### src/rtl/stopwatch_counter.sv
// Stopwatch core: 100 Hz tick to BCD MM:SS.cc with run/pause/lap/clear control.
// Latency: button press effective BTN_SYNC+1 clks after sampling; disp_bcd 1 clk after count.
// Backpressure: none; ticks outside RUN are dropped, never queued.
module stopwatch_counter #(
    parameter int MIN_LIMIT = 59,
    parameter int BTN_SYNC  = 2
) (
    input  logic        clk,
    input  logic        rst,
    input  logic        tick_in,
    input  logic        start_stop,
    input  logic        lap_reset,
    output logic [23:0] disp_bcd,
    output logic        running,
    output logic        lap_active,
    output logic        wrap
);

    typedef enum logic [1:0] {IDLE, RUN, PAUSE} state_t;

    typedef struct packed {
        logic [3:0] min_t;
        logic [3:0] min_o;
        logic [3:0] sec_t;
        logic [3:0] sec_o;
        logic [3:0] cs_t;
        logic [3:0] cs_o;
    } bcd_t;

    localparam logic [3:0] MIN_LIM_T = 4'(MIN_LIMIT / 10);
    localparam logic [3:0] MIN_LIM_O = 4'(MIN_LIMIT % 10);

    state_t              state_q, state_d;
    logic [BTN_SYNC-1:0] ss_sync, lr_sync;
    logic                ss_prev, lr_prev;
    logic                ss_edge, lr_edge;
    logic                tick_q, tick_rise;
    logic                count_inc, clear, lap_d, wrap_d;
    bcd_t                cnt_q, cnt_d, lap_q;

    // Button path: synchronizer, then a registered rising-edge pulse.
    always_ff @(posedge clk or posedge rst) begin
        if (rst) begin
            ss_sync <= '0;
            lr_sync <= '0;
            ss_prev <= 1'b0;
            lr_prev <= 1'b0;
            ss_edge <= 1'b0;
            lr_edge <= 1'b0;
            tick_q  <= 1'b0;
        end else begin
            ss_sync <= {ss_sync[BTN_SYNC-2:0], start_stop};
            lr_sync <= {lr_sync[BTN_SYNC-2:0], lap_reset};
            ss_prev <= ss_sync[BTN_SYNC-1];
            lr_prev <= lr_sync[BTN_SYNC-1];
            ss_edge <= ss_sync[BTN_SYNC-1] & ~ss_prev;
            lr_edge <= lr_sync[BTN_SYNC-1] & ~lr_prev;
            tick_q  <= tick_in;
        end
    end

    assign tick_rise = tick_in & ~tick_q;
    // The tick is judged against the pre-transition state.
    assign count_inc = (state_q == RUN) & tick_rise;

    always_comb begin
        state_d = state_q;
        lap_d   = lap_active;
        clear   = 1'b0;
        case (state_q)
            IDLE: begin
                if (ss_edge) state_d = RUN;
            end
            RUN: begin
                if (ss_edge)      state_d = PAUSE;
                else if (lr_edge) lap_d = ~lap_active;
            end
            PAUSE: begin
                if (ss_edge) begin
                    state_d = RUN;
                end else if (lr_edge) begin
                    state_d = IDLE;
                    lap_d   = 1'b0;
                    clear   = 1'b1;
                end
            end
            default: state_d = IDLE;
        endcase
    end

    always_comb begin
        cnt_d  = cnt_q;
        wrap_d = 1'b0;
        if (clear) begin
            cnt_d = '0;
        end else if (count_inc) begin
            if (cnt_q.cs_o != 4'd9) begin
                cnt_d.cs_o = cnt_q.cs_o + 4'd1;
            end else begin
                cnt_d.cs_o = 4'd0;
                if (cnt_q.cs_t != 4'd9) begin
                    cnt_d.cs_t = cnt_q.cs_t + 4'd1;
                end else begin
                    cnt_d.cs_t = 4'd0;
                    if (cnt_q.sec_o != 4'd9) begin
                        cnt_d.sec_o = cnt_q.sec_o + 4'd1;
                    end else begin
                        cnt_d.sec_o = 4'd0;
                        if (cnt_q.sec_t != 4'd5) begin
                            cnt_d.sec_t = cnt_q.sec_t + 4'd1;
                        end else begin
                            cnt_d.sec_t = 4'd0;
                            if (cnt_q.min_t == MIN_LIM_T && cnt_q.min_o == MIN_LIM_O) begin
                                cnt_d.min_t = 4'd0;
                                cnt_d.min_o = 4'd0;
                                wrap_d      = 1'b1;
                            end else if (cnt_q.min_o != 4'd9) begin
                                cnt_d.min_o = cnt_q.min_o + 4'd1;
                            end else begin
                                cnt_d.min_o = 4'd0;
                                cnt_d.min_t = cnt_q.min_t + 4'd1;
                            end
                        end
                    end
                end
            end
        end
    end

    always_ff @(posedge clk or posedge rst) begin
        if (rst) begin
            state_q    <= IDLE;
            cnt_q      <= '0;
            lap_q      <= '0;
            lap_active <= 1'b0;
            running    <= 1'b0;
            wrap       <= 1'b0;
            disp_bcd   <= '0;
        end else begin
            state_q    <= state_d;
            cnt_q      <= cnt_d;
            lap_active <= lap_d;
            running    <= (state_d == RUN);
            wrap       <= wrap_d;
            disp_bcd   <= lap_active ? lap_q : cnt_q;
            // Lap captures the count as it stands after this edge's tick.
            if (clear)                     lap_q <= '0;
            else if (lap_d && !lap_active) lap_q <= cnt_d;
        end
    end

endmodule

### config.mk
export PLATFORM = asap7
export DESIGN_NAME = stopwatch_counter
export DESIGN_NICKNAME = d
export VERILOG_FILES = /design/src/rtl/stopwatch_counter.sv
export SDC_FILE = /design/constraint.sdc
export NUM_CORES = 1
export LEC_CHECK = 0
export BUFFER_PORTS_ARGS = -buffer_cell BUFx2_ASAP7_75t_R
export CAP_MARGIN = 10
export CORE_AREA = 1 1 11.1 11.3
export CORNER = BC
export CTS_CLUSTER_DIAMETER = 25
export DETAILED_ROUTE_END_ITERATION = 10
export DIE_AREA = 0 0 12.1 12.3
export PLACE_DENSITY_LB_ADDON = 0.25
export REMOVE_ABC_BUFFERS = 1
export SYNTH_ARGS = -nofsm -noshare
export SYNTH_HDL_FRONTEND = slang
export SYNTH_SLANG_ARGS = --single-unit
### constraint.sdc
# times in ps, capacitances in fF
create_clock -name clk -period 250 [get_ports clk]
set_clock_uncertainty 10 [all_clocks]
set_input_delay 50 -clock clk [delete_from_list [all_inputs] [get_ports clk]]
set_output_delay 50 -clock clk [all_outputs]
set_load 3 [all_outputs]
==> results.json, run 1 <==
{
  "r2r_end": "lap_q[18]$_DFFE_PP0P_",
  "r2r-start": "cnt_q[5]$_DFF_PP0_",
  "ir_drop_v": 0.00874,
  "die_w_um": 12.1,
  "pin_count": 32,
  "ys.warnings.count": 1,
  "port_buffers": 31,
  "max_stage_delay_ps": 52,
  "worstPathCellList": "INVx1 > BUFx4f > BUFx2",
  "share_comb_of_total_power": 0.416,
  "p_switching_uw": 621,
  "drive_above_1_share": 0.313,
  "synth.cells.most_frequent": "DFFASRHQNx1, INVx1, NAND2x1",
  "dieArea_um2": 149,
  "flow.area_growth_from_synthesis_pct": 17.0,
  "share_of_async_settable_or_async_resettable_flops_after_synthesis": 1.00,
  "worst_max_slew_margin_expressed_relative_to_the_limit": 0.765,
  "worst_slew_pin_slew_ps": 75.3,
  "number_of_design_rule_violations_left_after_detail_routing": 0,
  "globalplace.congestion": 0.553,
  "rr_worst_depth": 7,
  "wire_per_inst_um": 1.69,
  "cellLeakagePower_uw": 0.0328,
  "total_power_uw": 1630,
  "timing.final.max_slew_violations": 0,
  "avgSynthCellArea_um2": 0.154,
  "power_density_nw_per_um2": 23300,
  "area_occupied_by_multi_input_gates_um2": 23.0,
  "synth_cell_types": 35,
  "pwr-share-seq": 0.430,
  "grt_pass1_wl_um": 1710,
  "fillers": 523,
  "finalCritPeriodShare": 0.986,
  "post-route-cell-area_um2": 70.1,
  "finalHoldViolations": 0,
  "chipHeight_um": 12.3,
  "antenna_violating_nets_post_route": 0,
  "fmax_mhz": 4060,
  "tritoncts.num_buffers": 9,
  "clock_sink_count": 85,
  "synth-seq-cells": 85,
  "cts_root_buffer": "BUFx2",
  "part_of_the_power_in_the_clock_network": 0.153,
  "ff_latch_area_um2": 32.2,
  "nets": 531,
  "final_period_minus_worst_setup_slack_ps": 247,
  "synth-seq-area-share": 0.538,
  "track_usage": 0.0883,
  "detailed_place_hpwl_um": 728,
  "via_per_inst": 6.51,
  "internal_power_uw": 1010,
  "route.vias.total": 3940,
  "status": "finished, final reports clean",
  "rsz_0062_raised_after_global_routing": "no",
  "sw_frac_of_total": 0.380,
  "finish.cell_count_without_fillers": 605,
  "grt_pass1_vias": 3689,
  "grt_start_max_net_pins": 39,
  "placement_rows": 37,
  "fin_tns_setup_ps": 0,
  "final_setup_violating_endpoints": 0,
  "postCtsSetupRepairBufs": 0,
  "timing.hold.worst.class": "in -> async",
  "cts_tree": "done",
  "maxCapViolations": 0,
  "clkLatencyLatePin_ps": 49,
  "clk_pin_slew_ps": 32,
  "worst-r2r-setup-slack_ps": 8,
  "syn-instance-count": 390,
  "synth_top_area_cell": "DFFASRHQNx1",
  "synth.cell_area_um2": 59.9,
  "core_area_um2": 100,
  "cp-end-kind": "output port",
  "timing.critical_path.slowest_stage_cell": "DFFASRHQNx1",
  "htreeDepth": 3,
  "critPathRequiredTime_ps": 190,
  "synth_top_flop_cell": "DFFASRHQNx1",
  "placed_cell_area_um2": 68.3,
  "initial_utilization": 0.597,
  "synth_top_area_frac": 0.538,
  "post-synth-top-count-cell": "DFFASRHQNx1",
  "numPlacedInstances": 582,
  "cells_taking_the_most_area_after_synthesis": "DFFASRHQNx1, OA21x2, NAND2x1",
  "worst-endpoint-arrival_ps": 187,
  "hold_ws_ps": 7.66,
  "max-clock-path-buffers": 2,
  "crit_path_max_fanout": 32,
  "detailedRoute.firstPassIterationCount": 2,
  "diodes": 0,
  "wirelength_um": 1020,
  "timing_worst_setup_path_type": "reg -> out",
  "detail_route.iter0.violations": 98,
  "startpoint_type": "flip-flop",
  "grt_remaining_overflow": 0
}
repair_timing:
item                                    in CTS  in global routing
endpoints found under the hold margin       17                  0
endpoints found under the setup margin       0                  4
hold buffers                                 7                  0
resized for setup                            0                  3
worst max-delay path by stage:
| stage | start | endpoint | cells past startpoint |
|---|---|---|---|
| after floorplan | lap_active$_DFF_PP0_ | lap_q[0]$_DFFE_PP0P_ | 4 |
| after global placement | tick_in | lap_q[19]$_DFFE_PP0P_ | 7 |
| after detailed placement | tick_in | lap_q[19]$_DFFE_PP0P_ | 7 |
| after CTS | lap_active$_DFF_PP0_ | lap_active | 3 |
| after global routing | lap_active$_DFF_PP0_ | lap_active | 3 |
| final | lap_active$_DFF_PP0_ | lap_active | 3 |
power groups by stage:
| stage | Sequential [µW] | Clock, µW | Combinational, µW |
|---|---|---|---|
| after floorplan | 742 | 0 | 485 |
| after global placement | 714 | 0 | 668 |
| after detailed placement | 716 | 0 | 676 |
| after CTS | 702 | 253 | 680 |
| after global routing | 710 | 268 | 712 |
| final | 702 | 250 | 679 |
critical path: cells and delay by family (launching register included):
family                 cells  cell delay, ps
buffers and inverters      3              69
DFF                        1              52
cell usage in the layout (no fill, tap or decap), drive strengths merged:
cell       instances
DFFASRHQN         85
TIEHI             85
BUF               72
INV               66
NAND2             35
OA21              33
AND2              26
OR3               17
OR4               13
NOR2              12
AND3              11
AO21              10
OAI21             10
XOR2               6
XNOR2              6
NOR3               5
OR5                5
AO22               5
OA211              5
OR2                5
AND4               5
OAI22              4
AOI21              3
NAND3              2
AO32               2
AND5               1
OA22               1
AOI22              1
through the flow:
stage                util  setup WS [ps]
finish              0.698           3.43
global route        0.698           2.29
CTS                 0.698           2.72
detailed placement  0.681           3.88
global placement    0.681           5.09
floorplan               -           -150
cell families after synthesis:
logic type      count (synthesis)  share of synthesized area
compound gates                 74                      0.135
xor+xnor                       12                     0.0324
buf+inv                        81                     0.0774
flops                          85                      0.538
other cells                     1                   0.000730
simple gates                  137                      0.216
layout make-up:
type / instances / area share
flip-flops and latches: 85 / 0.460
multi-input cells: 223 / 0.328
repair buffers: 62 / 0.0724
tie cells: 85 / 0.0530
inverters: 60 / 0.0387
well taps: 74 / 0.0308
clock buffers: 10 / 0.0104
clock inverters: 6 / 0.00666
layer usage:
metal | vias to the layer above | track usage | wire length [µm] | share of wire
M1 | 1459 | - | - | -
M2 | 2200 | 0.201 | 367 | 0.36
M3 | 245 | 0.184 | 531 | 0.52
M4 | 36 | 0.0154 | 91 | 0.089
M5 | 0 | 0.0333 | 33 | 0.032
M6 | 0 | 0 | 0 | 0
M7 | - | 0 | 0 | 0
sequential cells by signal (all words and copies together) (netlist names), 2 cells and up:
| signal | count |
|---|---|
| cnt_q | 24 |
| disp_bcd | 24 |
| lap_q | 24 |
| lr_sync | 2 |
| ss_sync | 2 |
No activity file was read; power rests on OpenSTA's default activity.
==> run 2, diff against run 1 <==
Settings changed: BUFFER_PORTS_ARGS -buffer_cell BUFx2_ASAP7_75t_R to -buffer_cell BUFx4_ASAP7_75t_R.
==> results.json, run 2 (synthesis gave the netlist of run 1 again) <==
{
  "die_w_um": 12.1,
  "startpoint_type": "flip-flop",
  "antenna_violating_nets_post_route": 0,
  "flow.area_growth_from_synthesis_pct": 19.2,
  "largest_registers": "cnt_q: 24 flops, disp_bcd: 24 flops, lap_q: 24 flops",
  "clk_pin_slew_ps": 36,
  "max-clock-path-buffers": 2,
  "initial_utilization": 0.597,
  "detailed_place_hpwl_um": 730,
  "status": "finished, final reports clean",
  "grt_start_max_net_pins": 34,
  "grt_pass1_wl_um": 1690,
  "timing.final.max_slew_violations": 0,
  "grt_remaining_overflow": 0,
  "wirelength_um": 1020,
  "timing.critical_path.slowest_stage_cell": "DFFASRHQNx1",
  "chipHeight_um": 12.3,
  "grt_pass1_vias": 3608,
  "global_route.peak_usage_layer": "M2",
  "sw_frac_of_total": 0.370,
  "finalHoldViolations": 0,
  "port_buffers": 31,
  "worstPathCellList": "INVx1 > OR5x2 > OR3x2 > OR4x1 > XOR2x2 > AND3x1",
  "timing.hold.worst.class": "in -> async",
  "worst_slew_pin_slew_ps": 98.8,
  "placement_rows": 37,
  "cellLeakagePower_uw": 0.0343,
  "fmax_mhz": 4070,
  "wire_per_inst_um": 1.69,
  "part_of_the_power_in_the_clock_network": 0.162,
  "drive_above_1_share": 0.319,
  "globalplace.congestion": 0.542,
  "rr_worst_depth": 6,
  "htreeDepth": 3,
  "cts_tree": "done",
  "diodes": 0,
  "p_switching_uw": 632,
  "mostFrequentLayoutCells": "DFFASRHQNx1, TIEHIx1, INVx1, NAND2x1, OA21x2",
  "globalRoutem2Util": 0.197,
  "track_usage": 0.0873,
  "cp-end-kind": "flip-flop",
  "critPathRequiredTime_ps": 276,
  "number_of_design_rule_violations_left_after_detail_routing": 0,
  "ir_drop_v": 0.00898,
  "finalCritPeriodShare": 0.982,
  "global_route.usage.m4": 0.0213,
  "tritoncts.num_buffers": 9,
  "crit_path_max_fanout": 6,
  "core_area_um2": 100,
  "worst-endpoint-arrival_ps": 272,
  "cts_root_buffer": "BUFx2",
  "placed_cell_area_um2": 69.3,
  "max_stage_delay_ps": 48,
  "dieArea_um2": 149,
  "finish.cell_count_without_fillers": 607,
  "power_density_nw_per_um2": 23900,
  "share_comb_of_total_power": 0.426,
  "layout.core_utilization": 0.711,
  "worst_max_slew_margin_expressed_relative_to_the_limit": 0.691,
  "via_per_inst": 6.43,
  "grt_use_m3": 0.183,
  "route.vias.total": 3904,
  "internal_power_uw": 1080,
  "nets": 533,
  "pin_count": 32,
  "clock_sink_count": 85,
  "post-route-cell-area_um2": 71.4,
  "numPlacedInstances": 583,
  "timing_worst_setup_path_type": "reg -> reg",
  "detail_route.iter0.violations": 55,
  "maxCapViolations": 0,
  "rsz_0062_raised_after_global_routing": "no",
  "fin_tns_setup_ps": 0,
  "final_period_minus_worst_setup_slack_ps": 246,
  "clkLatencyLatePin_ps": 52,
  "pwr-share-seq": 0.411,
  "final_setup_violating_endpoints": 0,
  "detailedRoute.firstPassIterationCount": 3
}
-- run 2: cell types whose count changed in the layout (fill, tap and decap cells not counted), sizes merged --
cell / delta
BUF: +2
-- run 2: critical path: cells and delay by family (launching register included) --
| kind | cells | cell delay (ps) |
|---|---|---|
| and+or+nand+nor | 4 | 129 |
| DFF | 1 | 48 |
| buffers and inverters | 1 | 16 |
| xor gates and xnor gates | 1 | 26 |
-- run 2: stage by stage --
| stage | setup WS, ps | power (µW) | hold WS (ps) |
|---|---|---|---|
| after floorplan | -150 | 1230 | 20.8 |
| after global placement | -8.99 | 1430 | 21.1 |
| after detailed placement | -12.1 | 1440 | 21.9 |
| after CTS | 0.327 | 1710 | 0.708 |
| after global routing | 1.34 | 1760 | 3.73 |
| final | 4.42 | 1710 | 5.19 |
-- run 2: worst paths after layout --
kind / from / endpoint / slack, ps
setup / recovery: cnt_q[1]$_DFF_PP0_ / cnt_q[19]$_DFF_PP0_ / 4
hold / removal: rst / disp_bcd[3]$_DFF_PP0_ / 5
setup reg to reg: cnt_q[1]$_DFF_PP0_ / cnt_q[19]$_DFF_PP0_ / 4
hold reg to reg: lr_sync[0]$_DFF_PP0_ / lr_sync[1]$_DFF_PP0_ / 22
max in group asynchronous: rst / disp_bcd[23]$_DFF_PP0_ / 157
min in group clk: start_stop / ss_sync[0]$_DFF_PP0_ / 13
-- run 2: final cells by class --
class	count	area, µm²
Sequential cell	85	32.2
Clock inverter	6	0.554
Tap cell	74	2.16
Multi-Input combinational cell	223	23.0
Tie cell	85	3.72
Clock buffer	10	0.831
Fill cell	537	29.0
Timing Repair Buffer	64	6.14
Inverter	60	2.71
-- run 2: routing by layer --
layer,part of all wire,wire (µm),up-vias
M1,-,-,1464
M2,0.37,377,2160
M3,0.52,531,240
M4,0.086,88,40
M5,0.024,25,0
M6,0,0,0
M7,0,0,-
-- run 2: power groups by stage --
stage,Sequential (µW),Combinational (µW),Clock [µW]
floorplan,742,485,0
finish,702,729,277
CTS,702,729,278
global route,709,762,292
global placement,713,716,0
detailed placement,716,725,0
-- run 2: what timing repair did --
action                                  CTS  global route
hold buffers                              3             3
gates resized for setup                   0             3
setup buffers                             0             2
hold endpoints to repair                  3             3
endpoints found under the setup margin    0             2
==> run 3, diff against run 2 <==
Settings changed: HOLD_SLACK_MARGIN set to 12.0.
==> results.json, run 3 (synthesis gave the netlist of run 1 again) <==
{
  "status": "finished, final reports clean",
  "globalplace.congestion": 0.542,
  "clock_sink_count": 85,
  "fin_tns_setup_ps": 0,
  "htreeDepth": 3,
  "grt_start_max_net_pins": 34,
  "ir_drop_v": 0.00897,
  "detailed_place_hpwl_um": 730,
  "grt_remaining_overflow": 0,
  "dieArea_um2": 149,
  "layout.core_utilization": 0.713,
  "number_of_design_rule_violations_left_after_detail_routing": 0,
  "cp-end-kind": "flip-flop",
  "placement_rows": 37,
  "drive_above_1_share": 0.323,
  "antenna_violating_nets_post_route": 0,
  "timing_worst_setup_path_type": "reg -> reg",
  "fillers": 538,
  "chipHeight_um": 12.3,
  "nets": 536,
  "route.vias.total": 3908,
  "worst-endpoint-arrival_ps": 272,
  "largest_registers": "cnt_q: 24 flops, disp_bcd: 24 flops, lap_q: 24 flops",
  "tritoncts.num_buffers": 9,
  "timing.final.max_slew_violations": 0,
  "finalHoldViolations": 0,
  "internal_power_uw": 1080,
  "rsz_0062_raised_after_global_routing": "no",
  "route.layer.m2.wl_um": 379,
  "grt_pass1_vias": 3613,
  "timing.hold.worst.class": "in -> reg",
  "critPathRequiredTime_ps": 276,
  "finalCritPeriodShare": 0.982,
  "flow.area_growth_from_synthesis_pct": 19.5,
  "fmax_mhz": 4070,
  "port_buffers": 31,
  "cts_tree": "done",
  "power_density_nw_per_um2": 23900,
  "critical_path.top_delay_family": "simple AND/OR/NAND/NOR gates",
  "clkLatencyLatePin_ps": 51,
  "route.m4.wl_um": 87,
  "pwr-share-seq": 0.411,
  "max_stage_delay_ps": 48,
  "share_comb_of_total_power": 0.427,
  "core_area_um2": 100,
  "detailedRoute.firstPassIterationCount": 4,
  "worst_max_slew_margin_expressed_relative_to_the_limit": 0.689,
  "wire_per_inst_um": 1.68,
  "critPathBufInv": 1,
  "sw_frac_of_total": 0.370,
  "cellLeakagePower_uw": 0.0345,
  "final_period_minus_worst_setup_slack_ps": 246,
  "detail_route.iter0.violations": 65,
  "mostFrequentLayoutCells": "DFFASRHQNx1, TIEHIx1, INVx1, NAND2x1, OA21x2",
  "wirelength_um": 1030,
  "grt_pass1_wl_um": 1690,
  "part_of_the_power_in_the_clock_network": 0.162,
  "crit_path_max_fanout": 6,
  "worst_slew_pin_slew_ps": 99.6,
  "pin_count": 32,
  "cts_root_buffer": "BUFx2",
  "worstPathCellList": "INVx1 > OR5x2 > OR3x2 > OR4x1 > XOR2x2 > AND3x1",
  "max-clock-path-buffers": 2,
  "initial_utilization": 0.597,
  "timing.critical_path.slowest_stage_cell": "DFFASRHQNx1",
  "die_w_um": 12.1,
  "diodes": 0,
  "final_setup_violating_endpoints": 0,
  "wl_m3_um": 534,
  "clk_pin_slew_ps": 32,
  "startpoint_type": "flip-flop",
  "maxCapViolations": 0,
  "via_per_inst": 6.41,
  "track_usage": 0.0873,
  "p_switching_uw": 633
}
run 3: worst paths after layout:
path / startpoint / to / slack, ps / cells after the start
hold reg to reg: lr_sync[0]$_DFF_PP0_ / lr_sync[1]$_DFF_PP0_ / 22 / 1
setup / recovery: cnt_q[1]$_DFF_PP0_ / cnt_q[19]$_DFF_PP0_ / 4 / 6
max in group asynchronous: rst / disp_bcd[23]$_DFF_PP0_ / 144 / 4
setup reg to reg: cnt_q[1]$_DFF_PP0_ / cnt_q[19]$_DFF_PP0_ / 4 / 6
min in group asynchronous: rst / disp_bcd[3]$_DFF_PP0_ / 17 / 3
hold / removal: tick_in / tick_q$_DFF_PP0_ / 17 / 3
run 3: routing by layer:
metal	share of wire	track usage	vias to the layer above
M5	0.025	0.0271	0
M4	0.085	0.0213	39
M3	0.52	0.183	209
M7	0	0	-
M2	0.37	0.196	2190
M1	-	-	1470
M6	0	0	0
run 3: what timing repair did:
action / 4_1_cts / 5_1_grt
gates resized for setup: 0 / 3
hold buffers: 7 / 2
setup endpoints to repair: 0 / 2
endpoints found under the hold margin: 18 / 2
setup buffers: 0 / 2
run 3: stage by stage:
stage | setup WS (ps) | hold WS, ps | total power (µW) | cell area [µm²] | std cells
6_report | 4.46 | 16.7 | 1710 | 71.6 | 610
5_1_grt | 1.32 | 13.1 | 1760 | 71.6 | 610
4_1_cts | 0.327 | 13.5 | 1710 | 71.2 | 606
3_5_place_dp | -12.1 | 21.9 | 1440 | 69.3 | 583
3_3_place_gp | -8.99 | 21.1 | 1430 | 69.3 | 583
2_1_floorplan | -150 | 20.8 | 1230 | 61.6 | 453
run 3: power groups by stage:
| stage | clock network, µW | logic (µW) | registers, µW |
|---|---|---|---|
| after detailed placement | 0 | 725 | 716 |
| final | 278 | 729 | 702 |
| after global placement | 0 | 716 | 713 |
| after floorplan | 0 | 485 | 742 |
| after CTS | 278 | 730 | 702 |
| after global routing | 292 | 763 | 709 |
run 3: worst min-delay path: stages:
cell and delay [ps]:
BUFx2 10, BUFx4 18, BUFx2 13
run 3: layout make-up:
cell class,count,area (µm²),share of cell area
flip-flops and latches,85,32.2,0.450
multi-input cells,223,23.0,0.322
repair buffers,67,6.36,0.0888
tie cells,85,3.72,0.0519
inverters,60,2.71,0.0379
well taps,74,2.16,0.0301
clock buffers,10,0.831,0.0116
clock inverters,6,0.554,0.00774
